`config.mk`:
```
export PLATFORM = ihp-sg13g2
export DESIGN_NAME = wb_master_bridge
export DESIGN_NICKNAME = d
export VERILOG_FILES = /design/src/rtl/wb_master_bridge.sv
export SDC_FILE = /design/constraint.sdc
export NUM_CORES = 1
export LEC_CHECK = 0
export BUFFER_PORTS_ARGS = -buffer_cell sg13g2_buf_2
export CORE_MARGIN = 30
export CORE_UTILIZATION = 41
export DETAILED_ROUTE_END_ITERATION = 8
export PLACE_DENSITY = 0.68
export SLEW_MARGIN = 20
export SYNTH_ARGS = -nofsm -noshare
export SYNTH_HDL_FRONTEND = slang
export SYNTH_SLANG_ARGS = --single-unit
```
`constraint.sdc`:
```
create_clock -name clk -period 1.4 [get_ports clk]
set_input_delay 0.28 -clock clk [delete_from_list [all_inputs] [get_ports clk]]
set_output_delay 0.28 -clock clk [all_outputs]
set_load 0.05 [all_outputs]
```
`src/rtl/wb_master_bridge.sv`:
```
// Single-beat Wishbone master: turns a blocking CPU load/store into one STB/ACK cycle.
// Optional bus timeout is compiled in when WB_BRIDGE_TIMEOUT_EN is defined.
module wb_master_bridge #(
  parameter int unsigned TIMEOUT = 255
) (
  input  logic        clk,
  input  logic        rst,
  input  logic        cpu_req,
  input  logic        cpu_we,
  input  logic [31:0] cpu_addr,
  input  logic [31:0] cpu_wdata,
  output logic [31:0] cpu_rdata,
  output logic        cpu_stall,
  output logic        cpu_err,
  output logic        wb_stb,
  output logic        wb_we,
  output logic [31:0] wb_addr,
  output logic [31:0] wb_dat_o,
  input  logic [31:0] wb_dat_i,
  input  logic        wb_ack
);

  typedef enum logic [1:0] {IDLE = 2'd0, BUS = 2'd1, DONE = 2'd2} state_t;

  state_t      state;
  logic [31:0] rdata_q;
  logic        err_q;

`ifdef WB_BRIDGE_TIMEOUT_EN
  localparam logic [7:0] TO_LAST = 8'(TIMEOUT - 1);
  logic [7:0] to_cnt;
`endif

  // DONE is the single release cycle; rdata_q only changes on entry to DONE,
  // so cpu_rdata naturally holds its last value everywhere else.
  assign cpu_stall = cpu_req & (state != DONE);
  assign cpu_rdata = rdata_q;
  assign cpu_err   = (state == DONE) & err_q;

  always_ff @(posedge clk) begin
    if (rst) begin
      state    <= IDLE;
      wb_stb   <= 1'b0;
      wb_we    <= 1'b0;
      wb_addr  <= '0;
      wb_dat_o <= '0;
      rdata_q  <= '0;
      err_q    <= 1'b0;
`ifdef WB_BRIDGE_TIMEOUT_EN
      to_cnt   <= '0;
`endif
    end else begin
      case (state)
        IDLE: begin
          if (cpu_req) begin
            if (cpu_addr[1:0] == 2'b00) begin
              wb_addr  <= cpu_addr;
              wb_we    <= cpu_we;
              wb_dat_o <= cpu_wdata;
              wb_stb   <= 1'b1;
`ifdef WB_BRIDGE_TIMEOUT_EN
              to_cnt   <= '0;
`endif
              state    <= BUS;
            end else begin
              // Misaligned: report the error without touching the bus.
              err_q   <= 1'b1;
              rdata_q <= '0;
              state   <= DONE;
            end
          end
        end
        BUS: begin
          if (wb_ack) begin
            rdata_q <= wb_dat_i;
            err_q   <= 1'b0;
            wb_stb  <= 1'b0;
            state   <= DONE;
          end
`ifdef WB_BRIDGE_TIMEOUT_EN
          // ACK is tested first, so an ACK on the final counted cycle still wins.
          else if (to_cnt == TO_LAST) begin
            rdata_q <= '0;
            err_q   <= 1'b1;
            wb_stb  <= 1'b0;
            state   <= DONE;
          end else begin
            to_cnt <= to_cnt + 8'd1;
          end
`endif
        end
        DONE:    state <= IDLE;
        default: state <= IDLE;
      endcase
    end
  end

endmodule

```
==> run metrics <==
# IOs=201; worst path required time=1.12 ns; initial core utilization=41.9%; clk buf depth=2; final slew viol count=0; share of cells above drive strength 1=27.2%; Clock transition at path regs=0.03 ns; most used routing layer=Metal2; Netlist cell types=21; mux share of post-synthesis cell area=12.4%; Clock Latency Late Sink=0.29 ns; vias in the first global route=4648; post-synthesis compound-gate area fraction=8.82%; Die Width=210 um; ANT cells=0; DR pass1 iterations=4; Worst R2R Start=state[0]; total CTS buffers=17; r2r endpoint=cpu_rdata[26]; Design Area, Final=0.0127 sq mm; DR iter-0 viols=228; Die Area=0.0441 sq mm; Avg Cell Area, Syn=18.8 sq um; vias=4312; main combinational cell family by area after synthesis=simple AND/OR/NAND/NOR gates; Startpoint Class=register; RSZ-0062 raised after global routing=no; crit end category=primary output; clock sinks=101; sequential area share after synthesis=53.7%; hold_buf cts=0; Fin. Hold Viols=0; CTS tree=done; PostCTS Resize Cnt=0; DRT Wirelength=23300 um; Worst-Margin Slew=0.191 ns; fmax=768 MHz; Overflow after GRT=0; wire per inst=27.5 um; Metal4 Usage GRT=0.0686%; most frequent cells in the layout=209 x buf_2, 128 x nor2b_1, 101 x dfrbpq_1, 101 x tiehi; vias per inst=5.09; Metal2 Usage GRT=16.9%; post-CTS setup buffer count=0; DRC errors left=0; Worst R2R Setup Slack=0.27 ns; max incr delay on CP=0.24 ns; endpoints failing setup=0; min-delay src=wb_dat_i[0]; post-synthesis register bit count=101; Reg2Reg Depth=5; Synth-to-Final Area Change=37.3%; Clock H-tree levels=4; Rel. slew slack=92.4%; IO buf count=200; Arr. time, crit path=1.02 ns; first-pass GRT wire length=34200 um; nets=939; worst IR drop on VDD=0.00396 V; worst path cell trace=buf_1 -> nand2b_1 -> and2_1 -> buf_2; initial antenna violation count=0; antenna-violating nets left=0; setup TNS=0 ns; row count=39; min Tclk post-route=1.30 ns; fillers=1221; final period utilization=93.0%; Clock Skew=0.00310 ns; xor/xnor share of the synthesized area=0%; die height=210 um; commonest non-fill, non-tap cell in the layout=buf_2; core region area=0.0220 sq mm; Metal3 Usage GRT=11.3%; CTS root buffer=buf_8; LEAKAGE=654 nW; status=finished, violations left; crit-path max FO=7; Cell Pwr Density=572 mW/mm^2; dpl hpwl=19800 um; Hold Path Cell Cnt=3; simple-gate share of the synthesized area=17.2%; CP max-delay cell=dfrbpq_1; synthesized instance count=491; pins over their fanout limit=1; failing checks=fanout limit; n_taps=0; maxcap violations=0; Mapped Area=0.00922 sq mm; gr usage total=6.92%; Setup CP Type=reg2out; pin count of the biggest net entering global routing=17; DP Area=0.0118 sq mm; Hold Path Sink=cpu_rdata[0]; Placer Congestion=0.594; Syn. warnings=1; Hold WC Path Type=in2reg
## worst max path at each step
stage / from / endpoint
final: state[1] / cpu_stall
after detailed placement: cpu_addr[0] / wb_dat_o[6]
after global routing: state[1] / cpu_err
after floorplan: state[1] / cpu_err
after CTS: state[1] / cpu_stall
after global placement: cpu_addr[0] / wb_dat_o[5]
## layout make-up
| type | instances | area (sq um) | area share [%] |
|---|---|---|---|
| Clock buffer | 17 | 749 | 5.92 |
| Clock inverter | 11 | 59.9 | 0.473 |
| Inverter | 36 | 196 | 1.55 |
| Multi-Input combinational cell | 306 | 3550 | 28.0 |
| Sequential cell | 101 | 4950 | 39.1 |
| Tie cell | 101 | 733 | 5.79 |
| Timing Repair Buffer | 275 | 2420 | 19.2 |
## per-stage QoR
step                      power [mW]  setup slack (ns)  util (%)  cells  hold slack [ns]
after floorplan                 4.47             0.269         -    591            0.286
after CTS                       7.31            0.0734      57.5    847            0.168
after global routing            7.45           0.00286      57.5    847            0.167
after detailed placement        4.69            0.0849      53.8    819            0.281
after global placement          4.67            0.0968      53.8    818            0.266
final                           7.24            0.0978      57.5    847            0.186
## synth_stat cells
cell      count  area (sq um)
a21o_1        2          25.4
a21oi_1      34           308
a221oi_1     33           479
and2_1        3          27.2
buf_1        23           167
buf_2        12           109
buf_4         4          58.1
buf_8         8           189
dfrbpq_1    101          4950
inv_1        36           196
mux2_1       63          1140
nand2b_1      3          27.2
nand3_1      32           290
nand3b_1      1          12.7
nor2_1        2          14.5
nor2b_1     128          1160
nor3_1        2          18.1
nor3_2        1          16.3
or2_1         1          9.07
or3_1         1          12.7
tiehi         1          7.26
## state kept, by name (all words and copies together), names as in the netlist
name,cells
cpu_rdata,32
err_q,1
state,2
wb_addr,32
wb_dat_o,32
wb_stb,1
wb_we,1
## cell families (layout without fill, tap and decap cells)
| logic type | count (synthesis) | after routing |
|---|---|---|
| AO/OA/AOI/OAI | 69 | 69 |
| buffers and inverters | 83 | 339 |
| flip-flops | 101 | 101 |
| multiplexers | 63 | 63 |
| other | 1 | 101 |
| AND/OR/NAND/NOR | 174 | 174 |
## report_power, final
part	total, mW	switching [mW]	internal (mW)
combinational	0.630	0.356	0.273
clock	2.59	0.859	1.73
sequential	4.02	0.0241	4.00
total	7.24	1.24	6.00
## layer usage
layer / up-vias / wire length, um
Metal5: - / 0
Metal1: 2343 / -
Metal4: 0 / 262
Metal2: 1931 / 12500
Metal3: 38 / 10600
## worst max-delay path, delay by kind of cell (launching register included)
kind	cells	cell delay (ns)
buf+inv	2	0.31
flops	1	0.24
simple gates	2	0.18
Power figures use the tool's default switching activity.
